$ cat src/rtl/rr_arb_pkg.sv
`default_nettype none
// ---------------------------------------------------------------------------
// rr_arb_pkg : shared types and defaults for the round-robin register arbiter
// Rev 1.0
// ---------------------------------------------------------------------------
package rr_arb_pkg;

  typedef enum logic [1:0] {
    IDLE   = 2'd0,
    GRANT  = 2'd1,
    LOCKED = 2'd2
  } state_e;

  localparam int DEF_N        = 4;
  localparam int DEF_W        = 8;
  localparam int DEF_MAX_LOCK = 4;
  localparam int LOCK_CNT_W   = 4;

  function automatic int wrap_inc(input int idx, input int n);
    return (idx + 1 >= n) ? 0 : idx + 1;
  endfunction

endpackage
`default_nettype wire

$ cat src/rtl/rr_pick.sv
`default_nettype none
// ---------------------------------------------------------------------------
// rr_pick : combinational round-robin search starting at start_i, wrapping to 0
// Rev 1.0
// ---------------------------------------------------------------------------
module rr_pick
  import rr_arb_pkg::*;
#(
  parameter int N = DEF_N
) (
  input  logic [N-1:0]         req_i,
  input  logic [$clog2(N)-1:0] start_i,
  output logic                 found_o,
  output logic [$clog2(N)-1:0] idx_o
);

  localparam int IW = $clog2(N);

  logic [IW-1:0] cand;

  // Walk the search order backwards so the earliest hit is the last one assigned.
  always_comb begin
    found_o = 1'b0;
    idx_o   = '0;
    cand    = '0;
    for (int k = N - 1; k >= 0; k--) begin
      cand = IW'((int'(start_i) + k) % N);
      if (req_i[cand]) begin
        found_o = 1'b1;
        idx_o   = cand;
      end
    end
  end

endmodule
`default_nettype wire

$ cat src/rtl/rr_reg_arbiter.sv
`default_nettype none
// ---------------------------------------------------------------------------
// rr_reg_arbiter : N writers share one register, round-robin with bounded lock
// Rev 1.0
// ---------------------------------------------------------------------------
module rr_reg_arbiter
  import rr_arb_pkg::*;
#(
  parameter int N        = DEF_N,
  parameter int W        = DEF_W,
  parameter int MAX_LOCK = DEF_MAX_LOCK
) (
  input  logic                 clk,
  input  logic                 rst,
  input  logic [N-1:0]         req,
  input  logic [N-1:0]         lock,
  input  logic [N*W-1:0]       wdata,
  output logic [N-1:0]         gnt,
  output logic [W-1:0]         q,
  output logic                 q_valid,
  output logic [$clog2(N)-1:0] owner,
  output logic                 update
);

  localparam int IW = $clog2(N);
  localparam logic [LOCK_CNT_W-1:0] MAX_CNT = LOCK_CNT_W'(MAX_LOCK);
  localparam logic [N-1:0] ONE = {{(N-1){1'b0}}, 1'b1};

  state_e                state_q, state_d;
  logic [LOCK_CNT_W-1:0] lock_cnt_q, lock_cnt_d;
  logic [IW-1:0]         ptr_q, ptr_d;
  logic [IW-1:0]         owner_q, owner_d;
  logic [N-1:0]          gnt_q, gnt_d;
  logic [W-1:0]          q_q, q_d;
  logic                  valid_q, valid_d;
  logic                  update_q, update_d;

  logic [W-1:0]  wd [N];
  logic          rr_found, ex_found;
  logic [IW-1:0] rr_idx, ex_idx;
  logic [N-1:0]  ex_req;
  logic          own_hold;
  logic          win_valid;
  logic [IW-1:0] win_idx;

  for (genvar i = 0; i < N; i++) begin : g_unpack
    assign wd[i] = wdata[i*W +: W];
  end

  assign ex_req   = req & ~(ONE << owner_q);
  assign own_hold = req[owner_q] & lock[owner_q];

  rr_pick #(.N(N)) u_pick_rr (
    .req_i   (req),
    .start_i (ptr_q),
    .found_o (rr_found),
    .idx_o   (rr_idx)
  );

  // Lock expiry: same search from owner+1, with the owner masked out.
  rr_pick #(.N(N)) u_pick_ex (
    .req_i   (ex_req),
    .start_i (ptr_q),
    .found_o (ex_found),
    .idx_o   (ex_idx)
  );

  always_ff @(posedge clk) begin
    if (!rst) begin
      state_q    <= IDLE;
      lock_cnt_q <= '0;
      ptr_q      <= '0;
      owner_q    <= '0;
      gnt_q      <= '0;
      q_q        <= '0;
      valid_q    <= 1'b0;
      update_q   <= 1'b0;
    end else begin
      state_q    <= state_d;
      lock_cnt_q <= lock_cnt_d;
      ptr_q      <= ptr_d;
      owner_q    <= owner_d;
      gnt_q      <= gnt_d;
      q_q        <= q_d;
      valid_q    <= valid_d;
      update_q   <= update_d;
    end
  end

  always_comb begin
    state_d    = state_q;
    lock_cnt_d = lock_cnt_q;
    win_valid  = 1'b0;
    win_idx    = '0;
    if (state_q == LOCKED && own_hold && (lock_cnt_q < MAX_CNT || !ex_found)) begin
      // Owner keeps the grant; the count saturates at MAX_CNT when nobody else waits.
      win_valid = 1'b1;
      win_idx   = owner_q;
      state_d   = LOCKED;
      if (lock_cnt_q < MAX_CNT) begin
        lock_cnt_d = lock_cnt_q + 1'b1;
      end
    end else if ((state_q == LOCKED && own_hold) ? ex_found : rr_found) begin
      win_valid = 1'b1;
      win_idx   = (state_q == LOCKED && own_hold) ? ex_idx : rr_idx;
      if (lock[win_idx]) begin
        state_d    = LOCKED;
        lock_cnt_d = LOCK_CNT_W'(1);
      end else begin
        state_d    = GRANT;
        lock_cnt_d = '0;
      end
    end else begin
      state_d    = IDLE;
      lock_cnt_d = '0;
    end
  end

  always_comb begin
    gnt_d    = win_valid ? (ONE << win_idx) : '0;
    q_d      = win_valid ? wd[win_idx] : q_q;
    owner_d  = win_valid ? win_idx : owner_q;
    ptr_d    = win_valid ? IW'(wrap_inc(int'(win_idx), N)) : ptr_q;
    valid_d  = valid_q | win_valid;
    update_d = win_valid;
  end

  assign gnt     = gnt_q;
  assign q       = q_q;
  assign q_valid = valid_q;
  assign owner   = owner_q;
  assign update  = update_q;

endmodule
`default_nettype wire
$ cat config.mk
export PLATFORM = ihp-sg13g2
export DESIGN_NAME = rr_reg_arbiter
export DESIGN_NICKNAME = d
export VERILOG_FILES = /design/src/rtl/rr_arb_pkg.sv /design/src/rtl/rr_pick.sv /design/src/rtl/rr_reg_arbiter.sv
export SDC_FILE = /design/constraint.sdc
export NUM_CORES = 1
export LEC_CHECK = 0
export BUFFER_PORTS_ARGS = -buffer_cell sg13g2_buf_4
export CAP_MARGIN = 25
export CORE_ASPECT_RATIO = 1.4
export CORE_MARGIN = 22
export CORE_UTILIZATION = 58
export DETAILED_ROUTE_END_ITERATION = 7
export PLACE_DENSITY_LB_ADDON = 0.25
export SYNTH_ARGS = -nofsm -noshare
export SYNTH_HDL_FRONTEND = slang
export SYNTH_HIERARCHICAL = 1
export SYNTH_SLANG_ARGS = --single-unit
$ cat constraint.sdc
create_clock -name clk -period 2.38 [get_ports clk]
set_clock_uncertainty 0.05 [all_clocks]
set_input_delay 0.238 -clock clk [delete_from_list [all_inputs] [get_ports clk]]
set_output_delay 0.238 -clock clk [all_outputs]
set_load 0.01 [all_outputs]
Yosys cells after proc, flatten, opt, wreduce, memory -nomap -nowiden
Index checks and enable logic that the tools add are counted.
Word-level totals
  register bits: 24
  input port bits: 42
  output and inout port bits: 16
  logic and storage cells: 95
Cells by class
  add/sub/neg operators: 5
  $lt $le $gt $ge: 9
  equality and inequality tests: 2
  shift-type cells: 2
  mux-type cells: 55
  bitwise gates (word level): 7
  reductions and logical operators: 6
Operators by type and width (number)
  two-way mux 2 bit: 15
  two-way mux 1 bit: 23
  binary-select mux 1 bit (select 2 bit): 11
  < comparator 2 x 3 -> 1 bit, second input constant: 6
  binary-select mux 8 bit (select 2 bit): 1
  two-way mux 8 bit: 2
  two-way mux 4 bit: 3
  << shifter 1 x 2 -> 4 bit, first input constant: 2
  greater-or-equal comparator 3 bit, second input constant: 2
  adder 2 bit, second input constant: 2
  adder 4 x 1 -> 4 bit, second input constant: 1
  AND 4 bit: 1
  < comparator 4 x 3 -> 1 bit, second input constant: 1
  NOT 4 bit: 1
  adder 2 x 1 -> 3 bit, second input constant: 1
  NOT 2 -> 3 bit: 1
  OR reduction 3 bit: 1
  adder 2 x 1 -> 2 bit, second input constant: 1
  == test 2 bit, second input constant: 1
  logical AND 1 bit: 2
  != test 2 bit, second input constant: 1
  NOT 1 bit: 2
  AND reduction 2 bit: 1
  AND 1 bit: 1
  3 further kinds: 3

Depth between registers and ports, before layout
Gate-level depths: netlist (run 1).
  word-level depth: 17
  gate-level depth with buffers: 13
  gate-level depth less buffers: 10

Cells and area by module
Netlist (run 1), hierarchy kept.
By module, submodules not included
  rr_reg_arbiter: times used 1, cells each 222, area an instance 3089.7 um2, seq. area each 1175.7 um2
  rr_pick: times used 2, cells each 12, area an instance 130.6 um2, seq. area each 0.0 um2

Least setup slack after synthesis (run 1)
OpenSTA, ideal clock, no wires.
  path type: register to register
  start: reg owner_q[0] (netlist: owner[0])
  end: reg ptr_q[1]
  library setup time: 0.124 ns
  data arrival time: 1.498 ns
  required time: 2.206 ns
  setup slack: 0.707 ns
  stages on the path, launching flop included: 13
  path buffers: 3
  period minus slack after synthesis: 1.673 ns
  cell sequence: dfrbpq_1 > buf_8 > nand2b_1 > and2_1 > or4_1 > o21ai_1 > mux2_1 > nand3_1 > buf_2 > buf_2 > a22oi_1 > nand3b_1 > a21oi_1
Between the ends
  cells in the longest elaborated chain, start to end: 16
  elaborated cells between the ends (all ways): 37
  classes of those cells: add/sub (1); order compare (1); shift (1); mux (27); bitwise (3); reduce/logical (4)
Ends and longest elaborated chain
  start: declaration: RTL line rr_reg_arbiter.sv:32  | logic [IW-1:0] owner_q, owner_d;
  start signal: assignment: RTL line rr_reg_arbiter.sv:82  | owner_q <= owner_d;
  << shifter 1 x 2 -> 4 bit *: RTL line rr_reg_arbiter.sv:50  | assign ex_req = req & ~(ONE << owner_q);
  NOT 4 bit *: RTL line rr_reg_arbiter.sv:50
  AND 4 bit *: RTL line rr_reg_arbiter.sv:50
  net ex_req[1]: RTL line rr_reg_arbiter.sv:41  | logic [N-1:0] ex_req;
  binary-select mux 1 bit (select 2 bit): RTL line rr_pick.sv:28  | if (req_i[cand]) begin
  two-way mux 1 bit (not written as such): RTL line rr_pick.sv:28
  two-way mux 1 bit (3 in series): RTL line rr_pick.sv:28
  two-way mux 1 bit *: RTL line rr_pick.sv:28
  net ex_found: RTL line rr_reg_arbiter.sv:39  | logic rr_found, ex_found;
  zero test 1 bit: RTL line rr_reg_arbiter.sv:95  | if (state_q == LOCKED && own_hold && (lock_cnt_q < MAX_CNT || !ex_found)) begin
  logical OR 1 bit: RTL line rr_reg_arbiter.sv:95
  logical AND 1 bit: RTL line rr_reg_arbiter.sv:95
  two-way mux 2 bit: RTL line rr_reg_arbiter.sv:95
  adder 2 x 1 -> 3 bit: RTL line rr_arb_pkg.sv:20  | return (idx + 1 >= n) ? 0 : idx + 1;
  greater-or-equal comparator 3 bit: RTL line rr_arb_pkg.sv:20
  two-way mux 2 bit: RTL line rr_arb_pkg.sv:20
  end signal: assignment: RTL line rr_reg_arbiter.sv:81  | ptr_q <= ptr_d;
  end: declaration: RTL line rr_reg_arbiter.sv:31  | logic [IW-1:0] ptr_q, ptr_d;
Mark *: on every way through the listed nets, which the timed path passes. The rest lies on a longest branch. The select of a mux whose other input is x is not followed.
A chain may end at the register's enable or synchronous reset.

Final worst setup path (run 1)
  start: reg owner_q[1] (netlist: owner[1])
  end: reg q_q[4] (netlist: q[4])
Between the ends
  cells in the longest elaborated chain, start to end: 17
  elaborated cells between the ends (all ways): 38
  classes of those cells: shift (1); mux (29); bitwise (4); reduce/logical (4)
Ends and longest elaborated chain
  << shifter 1 x 2 -> 4 bit *: RTL line rr_reg_arbiter.sv:50
  NOT 4 bit *: RTL line rr_reg_arbiter.sv:50
  AND 4 bit *: RTL line rr_reg_arbiter.sv:50
  net ex_req[0]: RTL line rr_reg_arbiter.sv:41
  binary-select mux 1 bit (select 2 bit): RTL line rr_pick.sv:28
  two-way mux 1 bit (not written as such): RTL line rr_pick.sv:28
  two-way mux 1 bit (3 in series): RTL line rr_pick.sv:28
  two-way mux 1 bit *: RTL line rr_pick.sv:28
  net ex_found: RTL line rr_reg_arbiter.sv:39
  zero test 1 bit: RTL line rr_reg_arbiter.sv:95
  logical OR 1 bit: RTL line rr_reg_arbiter.sv:95
  logical AND 1 bit: RTL line rr_reg_arbiter.sv:95
  two-way mux 2 bit: RTL line rr_reg_arbiter.sv:95
  NOT 2 -> 3 bit (not written as such): RTL line rr_reg_arbiter.sv:121  | q_d = win_valid ? wd[win_idx] : q_q;
  binary-select mux 8 bit (select 2 bit): RTL line rr_reg_arbiter.sv:121
  two-way mux 8 bit (not written as such) (2 in series): RTL line rr_reg_arbiter.sv:121
  end signal: assignment: RTL line rr_reg_arbiter.sv:84  | q_q <= q_d;
  end: declaration: RTL line rr_reg_arbiter.sv:34  | logic [W-1:0] q_q, q_d;
Marks and branches as above.

==> results.md, run 1 <==
* Status: complete, no violations
* Via count at 1978
* CP cell instances: buf_1 > o21ai_1 > inv_1 > or4_1 > o21ai_1 > mux2_1 > nand3_1 > a221oi_1 > buf_1 > nand3_1 > nand3_1
* F_max at 0.4708 GHz
* GRT Residual Overflow at 0
* Cts hold-fix bufs at 0
* Final Hold Vio Count at 0
* Worst-path fanout max at 7
* TNS Setup at 0 ns
* Num rows at 23
* P per Cell Area at 273.3 nW/um2
* Port bufs at 57
* Post-synthesis sequential area ratio at 35.09%
* Clock latency on the worst-skew pair at 0.19 ns
* # setup viols final at 0
* Post-Syn Area at 3351 um2
* Post-synth top area cell: dfrbpq_1
* Routed WL at 7.732 mm
* VDD IR max at 0.002315 V
* Largest cells by area after synthesis: dfrbpq_1 (35%), nand3_1 (6.5%), o21ai_1 (6.2%)
* Post-CTS Setup Bufs at 0
* Startpoint types: flip-flop
* Initial drt markers at 143
* Area Overhead vs Synth at 30.92%
* CORE AREA at 5550 um2
* WP data required at 2.40 ns
* CP Class: reg -> reg
* Relative slew margins at 85.10%
* Filler cells at 242
* Clock power share at 13.3%
* Final ANT Viol Nets at 0
* Synth Warn # at 5
* Worst EP arrival at 2.14 ns
* Reg-to-Reg Start: owner[1]
* Netlist cell types at 27
* Final core utilization at 79.05%
* Via density at 5.852
* First-pass GRT wire length at 12.43 mm
* Largest net degree at the start of global routing at 9
* Htree depth at 2
* Minimum clock period at 2.124 ns
* Die height at 133.9 um
* Nets at 382
* Clock buffer depth at 2
* Setup crit end kind: flip-flop
* Hold_ws at 0.1756 ns
* Cell family with most CP delay: compound AO/OA/AOI/OAI gates
* Width of the chip at 108.2 um
* Area of the multi-input gates at 1842 um2
* Clk sinks at 24
* Vias in the first global route at 1949
* Leak at 103.0 nW
* Antenna cells at 0
* Hold crit path type: in -> reg
* Num CTS Buffers at 5
* Place WS at 0.2594 ns
* Register share of total power at 54.5%
* Post-route DRC at 0
* Crit-path max cell delay at 0.34 ns
* Logic pwr share at 32.2%
* Post-CTS Resized at 0
* Inst Count DP at 333
* Crit-path most repeated cell: nand3_1
* Hold Crit Start: rst
* Drt pass-1 iters at 4
* Seq. cell area at 1176 um2
* Maxcap violations at 0
* Main flop type after synthesis: dfrbpq_1
* Setup ws final at 0.2559 ns
* Tap Cells at 0
* Die area at 14500 um2
* HPWL Detailed at 6.502 mm
* Post-synth top area share at 35.09%
* Max-slew violation count at 0
* Clock Pin Slew Worst Setup and Hold Paths at 0.05 ns
* Worst setup startpoint: owner[1]
* Syn avg cell area at 13.62 um2
* Net Sw Frac at 25.28%
* Non-filler cells, final at 338
* CTS tree: built
* Critical path's slowest cell: a221oi_1
* Mapped Cells at 246
* Initial Util at 60.38%
* RSZ-0062 raised after global routing: no
* P_int at 0.8957 mW
* Root Driver: buf_4
* Routability cong. at 0.5493
* Overall routing resource usage at 7.703%
* Top Ports at 58
* Crit path buffers/inverters at 3
* FF+latch count, synth at 24
* Initial antenna violation count at 0
* Final period util at 89.25%
* Worst Max-Slew Pin Slew at 0.3737 ns
* Max-fanout violation count at 0
* Psw at 0.3031 mW
* Share of layout cells above drive strength 1 at 19.23%
* WL/cell at 22.88 um
## Yosys cell counts, drive strengths merged, types with 6 or more instances
cell	n
inv	25
dfrbpq	24
nand3	24
nand2	23
o21ai	23
a21oi	17
buf	15
nand4	13
nor2	12
nand2b	10
a21o	9
and2	8
and3	8
a221oi	7
nor2b	6
## registers in the layout (all words and copies together), names as in the netlist
signal,count
q,8
gnt,4
lock_cnt_q,4
owner,2
ptr_q,2
state_q,2
q_valid,1
update,1
## kinds of logic (layout without fill, tap and decap cells)
family | Yosys count | in the layout | share of synthesized area (%)
AO/OA/AOI/OAI | 61 | 61 | 18.89
buffers and inverters | 40 | 109 | 9.746
flip-flops | 24 | 24 | 35.09
multiplexers | 5 | 5 | 3.898
other | 1 | 24 | 0.2166
AND/OR/NAND/NOR | 115 | 115 | 32.16
## cell type report
cell class | count | share of cell area, %
Inverter | 25 | 3.102
Clock buffer | 5 | 1.654
Sequential cell | 24 | 26.80
Tie cell | 24 | 3.970
Multi-Input combinational cell | 181 | 41.98
Timing Repair Buffer | 79 | 22.50
## path summary, 6_finish.rpt
path / end / depth (start not counted) / slack (ns)
worst max register to register: q[4] / 11 / 0.26
worst min register to register: lock_cnt_q[3] / 2 / 0.25
worst max-delay path: q[4] / 11 / 0.26
worst min-delay path: ptr_q[0] / 3 / 0.18
## metrics by stage
step | area [um2] | power, mW
2_1_floorplan | 3518 | 0.9049
4_1_cts | 4387 | 1.203
6_report | 4387 | 1.199
3_3_place_gp | 4315 | 1.033
3_5_place_dp | 4315 | 1.045
5_1_grt | 4387 | 1.262
## placed cells by master (no fill, tap or decap), drive strengths merged
cell    instances
or4             2
dfrbpq         24
nand2          23
nand3          24
nand2b         10
a21oi          17
and3            8
nor2           12
nor3            3
nand4          13
buf            84
and2            8
nor2b           6
mux2            3
and4            1
o21ai          23
a221oi          7
tiehi          24
a21o            9
nand3b          5
inv            25
a22oi           5
mux4            2
## tightest hold or removal path: stages
cell and delay, ns:
buf_4 0.08, o21ai_1 0.04, nor2_1 0.03
## layer usage
layer | GRT usage [%] | vias to the layer above | wire, um
Metal4 | 0.1704 | 2 | 544
Metal3 | 9.723 | 88 | 2886
Metal2 | 23.01 | 839 | 4295
Metal5 | 0 | - | 6
Metal1 | - | 1049 | -
## power by group through the flow
| stage | logic (mW) | clock network, mW | registers, mW |
|---|---|---|---|
| 3_5_place_dp | 0.384 | 0 | 0.661 |
| 3_3_place_gp | 0.374 | 0 | 0.658 |
| 4_1_cts | 0.386 | 0.163 | 0.655 |
| 5_1_grt | 0.424 | 0.180 | 0.658 |
| 2_1_floorplan | 0.242 | 0 | 0.663 |
| 6_report | 0.386 | 0.159 | 0.654 |
No activity file was read; power rests on OpenSTA's default activity.
==> inputs of run 2 (changes only) <==
--- a/config.mk
+++ b/config.mk
@@ -6,9 +6,7 @@
 export NUM_CORES = 1
 export LEC_CHECK = 0
 export BUFFER_PORTS_ARGS = -buffer_cell sg13g2_buf_4
-export CAP_MARGIN = 25
 export CORE_ASPECT_RATIO = 1.4
-export CORE_MARGIN = 22
 export CORE_UTILIZATION = 58
 export DETAILED_ROUTE_END_ITERATION = 7
 export PLACE_DENSITY_LB_ADDON = 0.25
==> run 2 against run 1 <==
Effect of this change: core utilization up 0.23 points; clock power about the same; sequential power barely moved; largest cell class unchanged.
==> results.md, run 2 (synthesized netlist as in run 1, its figures left out) <==
* Relative slew margins at 85.60% (+0.50 points)
* Worst EP arrival at 2.14 ns (about the same)
* Final Hold Vio Count at 0 (unchanged)
* Post-CTS Setup Bufs at 0 (unchanged)
* Clock Pin Slew Worst Setup and Hold Paths at 0.04 ns (about the same)
* Nets at 383 (+0.26%)
* HPWL Detailed at 6.314 mm (-2.9%)
* P per Cell Area at 272.2 nW/um2 (-0.40%)
* CORE AREA at 5550 um2 (unchanged)
* Routed WL at 7.493 mm (-3.1%)
* Max FFs per register at 8 (unchanged)
* Port bufs at 57 (unchanged)
* CP Class: reg -> reg
* Largest net degree at the start of global routing at 9 (unchanged)
* Num CTS Buffers at 5 (unchanged)
* Post-route DRC at 0 (unchanged)
* Flop2flop setup slack at 0.25 ns (about the same)
* Initial Util at 60.38% (unchanged)
* Max-slew violation count at 0 (unchanged)
* P_int at 0.8978 mW (+0.24%)
* Reg-to-Reg Start: owner[1]
* Die height at 124.9 um (-6.7%)
* Top Ports at 58 (unchanged)
* First-pass GRT wire length at 12.19 mm (-2.0%)
* Post-CTS Resized at 0 (unchanged)
* Initial antenna violation count at 0 (unchanged)
* Hold crit path type: in -> reg
* Psw at 0.2996 mW (-1.1%)
* WL/cell at 22.10 um (-3.4%)
* Critical Path End: q[4]
* F_max at 0.4701 GHz (-0.14%)
* Clock buffer depth at 2 (unchanged)
* Depth of the most critical reg-to-reg path at 10 (-1)
* Overall routing resource usage at 8.916% (+1.2 points)
* Worst-path fanout max at 8 (+1)
* Startpoint types: flip-flop
* VDD IR max at 0.003668 V (+58%)
* Clk sinks at 24 (unchanged)
* Net Sw Frac at 25.02% (-0.26 points)
* Htree depth at 2 (unchanged)
* # setup viols final at 0 (unchanged)
* Vias in the first global route at 1934 (-0.77%)
* Status: complete, no violations
* Area of the multi-input gates at 1842 um2 (unchanged)
* WP data required at 2.40 ns (about the same)
* Minimum clock period at 2.127 ns (+0.002970 ns)
* Final period util at 89.37% (+0.12 points)
* Maxcap violations at 0 (unchanged)
* Filler cells at 232 (-4.1%)
* RSZ-0062 raised after global routing: no
* Area Overhead vs Synth at 31.29%
* Seq. cell area at 1176 um2 (unchanged)
* Num rows at 23 (unchanged)
* Routability cong. at 0.5354 (-2.5%)
* Via density at 5.882 (+0.51%)
* Leak at 105.3 nW (+2.2%)
* Most frequent cells in the layout: buf_4 (62), inv_1 (25), nand3_1 (24), dfrbpq_1 (24), tiehi (24)
* Final core utilization at 79.27% (+0.23 points)
* Setup crit end kind: flip-flop
* Cts hold-fix bufs at 0 (unchanged)
* Worst Max-Slew Pin Slew at 0.3611 ns (-0.01263 ns)
* RR Endpoint: q[4]
* Share of layout cells above drive strength 1 at 20.06% (+0.83 points)
* Clock power share at 13.0% (-0.3 points)
* Die area at 12400 um2 (-14%)
* Width of the chip at 99.24 um (-8.3%)
* Antenna cells at 0 (unchanged)
* Logic pwr share at 32.4% (+0.2 points)
* Root Driver: buf_4
* Initial drt markers at 300 (+110%)
* TNS Setup at 0 ns (unchanged)
* GRT Residual Overflow at 0 (unchanged)
* CTS tree: built
* Register share of total power at 54.6% (about the same)
* Clock latency on the worst-skew pair at 0.19 ns (about the same)
* Via count at 1994 (+0.81%)
* Tap Cells at 0 (unchanged)
* Final ANT Viol Nets at 0 (unchanged)
* Most common cell after layout, fill and taps aside: buf_4
* Drt pass-1 iters at 4 (unchanged)
* Max-fanout violation count at 0 (unchanged)
* Worst setup startpoint: owner[1]
[run 2: area by class of cell]
class | count | share of cell area [%]
clock buffer | 5 | 1.649
inverter | 25 | 3.093
multi-input combinational | 181 | 41.86
sequential | 24 | 26.72
tie | 24 | 3.959
timing repair buffer | 80 | 22.72
[run 2: layer usage]
layer	vias to the layer above	routed length (um)	track usage (%)
Metal1	1055	-	-
Metal2	855	4255	25.61
Metal3	82	2731	10.95
Metal4	2	500	0.6912
Metal5	-	4	0
[run 2: power groups by stage]
stage	Clock [mW]	Combinational, mW	Sequential (mW)
2_1_floorplan	0	0.242	0.663
3_3_place_gp	0	0.375	0.658
3_5_place_dp	0	0.384	0.660
4_1_cts	0.161	0.387	0.654
5_1_grt	0.176	0.429	0.658
6_report	0.156	0.388	0.654
[run 2: worst min path at each step]
stage                        from       endpoint  cells past startpoint
floorplan           lock_cnt_q[3]  lock_cnt_q[3]                      2
finish                        rst       ptr_q[0]                      3
CTS                           rst       ptr_q[0]                      3
detailed placement  lock_cnt_q[3]  lock_cnt_q[3]                      2
global placement    lock_cnt_q[3]  lock_cnt_q[3]                      2
global route                  rst     state_q[0]                      3
[run 2: through the flow]
stage / hold WS (ns) / power [mW] / area (um2) / std cells / worst slack, ns
floorplan: 0.2157 / 0.9049 / 3518 / 269 / 0.7074
global placement: 0.2259 / 1.033 / 4327 / 334 / 0.3788
detailed placement: 0.2322 / 1.044 / 4327 / 334 / 0.2725
CTS: 0.1732 / 1.201 / 4400 / 339 / 0.3016
global route: 0.1770 / 1.263 / 4400 / 339 / 0.04369
finish: 0.1795 / 1.198 / 4400 / 339 / 0.2529
[run 2: worst max-delay path: stages, from the launching register on]
cell and delay, ns:
dfrbpq_1 0.25, a21oi_1 0.23, nand3b_1 0.13, o21ai_1 0.05
a221oi_1 0.27, mux2_1 0.18, nand3_1 0.19, a221oi_1 0.27
buf_1 0.21, nand3_1 0.11, nand3_1 0.06
==> inputs of run 3 (changes only) <==
--- a/config.mk
+++ b/config.mk
@@ -7,7 +7,7 @@
 export LEC_CHECK = 0
 export BUFFER_PORTS_ARGS = -buffer_cell sg13g2_buf_4
 export CORE_ASPECT_RATIO = 1.4
-export CORE_UTILIZATION = 58
+export CORE_UTILIZATION = 54
 export DETAILED_ROUTE_END_ITERATION = 7
 export PLACE_DENSITY_LB_ADDON = 0.25
 export SYNTH_ARGS = -nofsm -noshare
==> constraint.sdc (replaced) <==
create_clock -name clk -period 2.1 [get_ports clk]
set_clock_uncertainty 0.05 [all_clocks]
set_input_delay 0.21 -clock clk [delete_from_list [all_inputs] [get_ports clk]]
set_output_delay 0.21 -clock clk [all_outputs]
set_load 0.01 [all_outputs]
==> run 3 against run 2 <==
Effect of this change: sequential share of layout area is 0.60 points lower; clock-buffer cell count unchanged; power increased by 14%; first-iteration DRC count decreased by 50%; final cell count up 3.5%; global-route usage shrank 0.75 points; highest routed layer is now Metal4; flip-flop and latch count did not move; hold slack got worse by 0.031 ns; worst setup slack lost 0.029 ns.
==> results.md, run 3 (synthesized netlist as in run 1, its figures left out) <==
* Minimum clock period at 1.876 ns (-0.2515 ns)
* Metal4 Use GR at 0.3527% (-0.34 points)
* Final core utilization at 74.91% (-4.4 points)
* Root Driver: buf_4
* Htree depth at 2 (unchanged)
* Routed WL at 7.262 mm (-3.1%)
* Post-route DRC at 0 (unchanged)
* Drt pass-1 iters at 4 (unchanged)
* CTS tree: built
* WL/cell at 20.69 um (-6.4%)
* Inst Count DP at 339 (+1.5%)
* Leak at 117.7 nW (+12%)
* Worst-path fanout max at 8 (unchanged)
* Num rows at 24 (+4.3%)
* Clk sinks at 24 (unchanged)
* First-pass GRT wire length at 12.02 mm (-1.4%)
* Cts hold-fix bufs at 0 (unchanged)
* Most frequent cells in the layout: buf_4 (63), buf_1 (30), inv_1 (25)
* F_max at 0.5332 GHz (+13%)
* CP Class: reg -> reg
* # setup viols final at 0 (unchanged)
* GRT Residual Overflow at 0 (unchanged)
* Metal2 usage at 23.32% (-2.3 points)
* Initial antenna violation count at 0 (unchanged)
* Max FFs per register at 8 (unchanged)
* VDD IR max at 0.002494 V (-32%)
* Share of layout cells above drive strength 1 at 20.23% (+0.17 points)
* Clock latency on the worst-skew pair at 0.18 ns (about the same)
* Via count at 2007 (+0.65%)
* Width of the chip at 101.6 um (+2.4%)
* Worst EP arrival at 1.89 ns (-0.25 ns)
* WP data required at 2.11 ns (-0.29 ns)
* Overall routing resource usage at 8.170% (-0.75 points)
* Antenna cells at 0 (unchanged)
* Metal4 routed WL at 394 um (-21%)
* Hold crit path type: in -> reg
* Final period util at 89.31% (about the same)
* Max-fanout violation count at 0 (unchanged)
* Final Hold Vio Count at 0 (unchanged)
* WL Metal3 at 2.865 mm (+4.9%)
* Most Used Layer, Global Route: Metal2
* Worst Max-Slew Pin Slew at 0.3473 ns (-0.01378 ns)
* Vias in the first global route at 2019 (+4.4%)
* Top Ports at 58 (unchanged)
* Final ANT Viol Nets at 0 (unchanged)
* Relative slew margins at 86.15% (+0.55 points)
* Initial Util at 55.77% (-4.6 points)
* Die area at 13020 um2 (+5.0%)
* Largest net degree at the start of global routing at 9 (unchanged)
* Nets at 395 (+3.1%)
* Routability cong. at 0.5466 (+2.1%)
* Maxcap violations at 0 (unchanged)
* Flop2flop setup slack at 0.22 ns (-0.03 ns)
* Setup crit end kind: flip-flop
* Max-slew violation count at 0 (unchanged)
* Die height at 128.2 um (+2.6%)
* Most common cell after layout, fill and taps aside: buf_4
* Clock Pin Slew Worst Setup and Hold Paths at 0.05 ns (about the same)
* Status: complete, no violations
* HPWL Detailed at 6.136 mm (-2.8%)
* Via density at 5.718 (-2.8%)
* Metal3 Use GR at 11.10% (+0.15 points)
* Area Overhead vs Synth at 34.33%
* Tap Cells at 0 (unchanged)
* Initial drt markers at 149 (-50%)
* P per Cell Area at 302.5 nW/um2 (+11%)
* Startpoint types: flip-flop
* CORE AREA at 6009 um2 (+8.3%)
* Port bufs at 57 (unchanged)
* Num CTS Buffers at 5 (unchanged)
* Clock buffer depth at 2 (unchanged)
* Non-filler cells, final at 351 (+3.5%)
* Metal2 WL at 4.002 mm (-5.9%)
[run 3: stage by stage]
step	setup TNS [ns]	total power, mW	setup slack [ns]	hold WS (ns)	instance area, um2
finish	0	1.362	0.2244	0.1481	4502
floorplan	0	1.026	0.4274	0.2157	3518
global placement	0	1.178	0.08647	0.2264	4355
global route	-0.002230	1.442	-0.002230	0.1516	4502
CTS	0	1.364	0.01108	0.1502	4442
detailed placement	-0.008797	1.189	-0.008797	0.2351	4369
[run 3: power by group]
group / switching [mW] / internal, mW / total [mW]
clock network: 0.0882 / 0.0877 / 0.176
logic: 0.217 / 0.228 / 0.445
registers: 0.0324 / 0.708 / 0.740
total: 0.338 / 1.02 / 1.36
[run 3: final cells by class]
| class | instances | area, um2 |
|---|---|---|
| tie cells | 24 | 174.2 |
| inverters | 25 | 136.1 |
| repair buffers | 92 | 1096 |
| flip-flops and latches | 24 | 1176 |
| fillers | 310 | 1508 |
| clock buffers | 5 | 72.58 |
| multi-input cells | 181 | 1847 |
[run 3: worst max-delay path, cell delays in order (launching register included)]
cell	delay, ns
dfrbpq_1	0.22
buf_1	0.16
buf_1	0.15
nand2b_1	0.09
a21oi_1	0.06
a221oi_1	0.20
inv_1	0.09
nor2_1	0.07
o21ai_1	0.07
buf_1	0.15
buf_1	0.15
and3_1	0.11
o21ai_1	0.09
nand3_1	0.09
[run 3: worst paths after layout]
check	startpoint	endpoint	cells past startpoint
worst max-delay path	ptr_q[1]	q[6]	13
worst min-delay path	rst	ptr_q[0]	3
worst max register to register	ptr_q[1]	q[6]	13
worst min register to register	lock_cnt_q[3]	lock_cnt_q[3]	2
[run 3: per-layer routing]
layer | vias up | share of wire [%]
Metal1 | 1076 | -
Metal2 | 858 | 55
Metal3 | 73 | 39
Metal4 | 0 | 5.4
Metal5 | - | 0
[run 3: repair_timing]
item                       CTS  global route
setup endpoints to repair    0            13
resized for setup            0             1
setup buffers                0             7
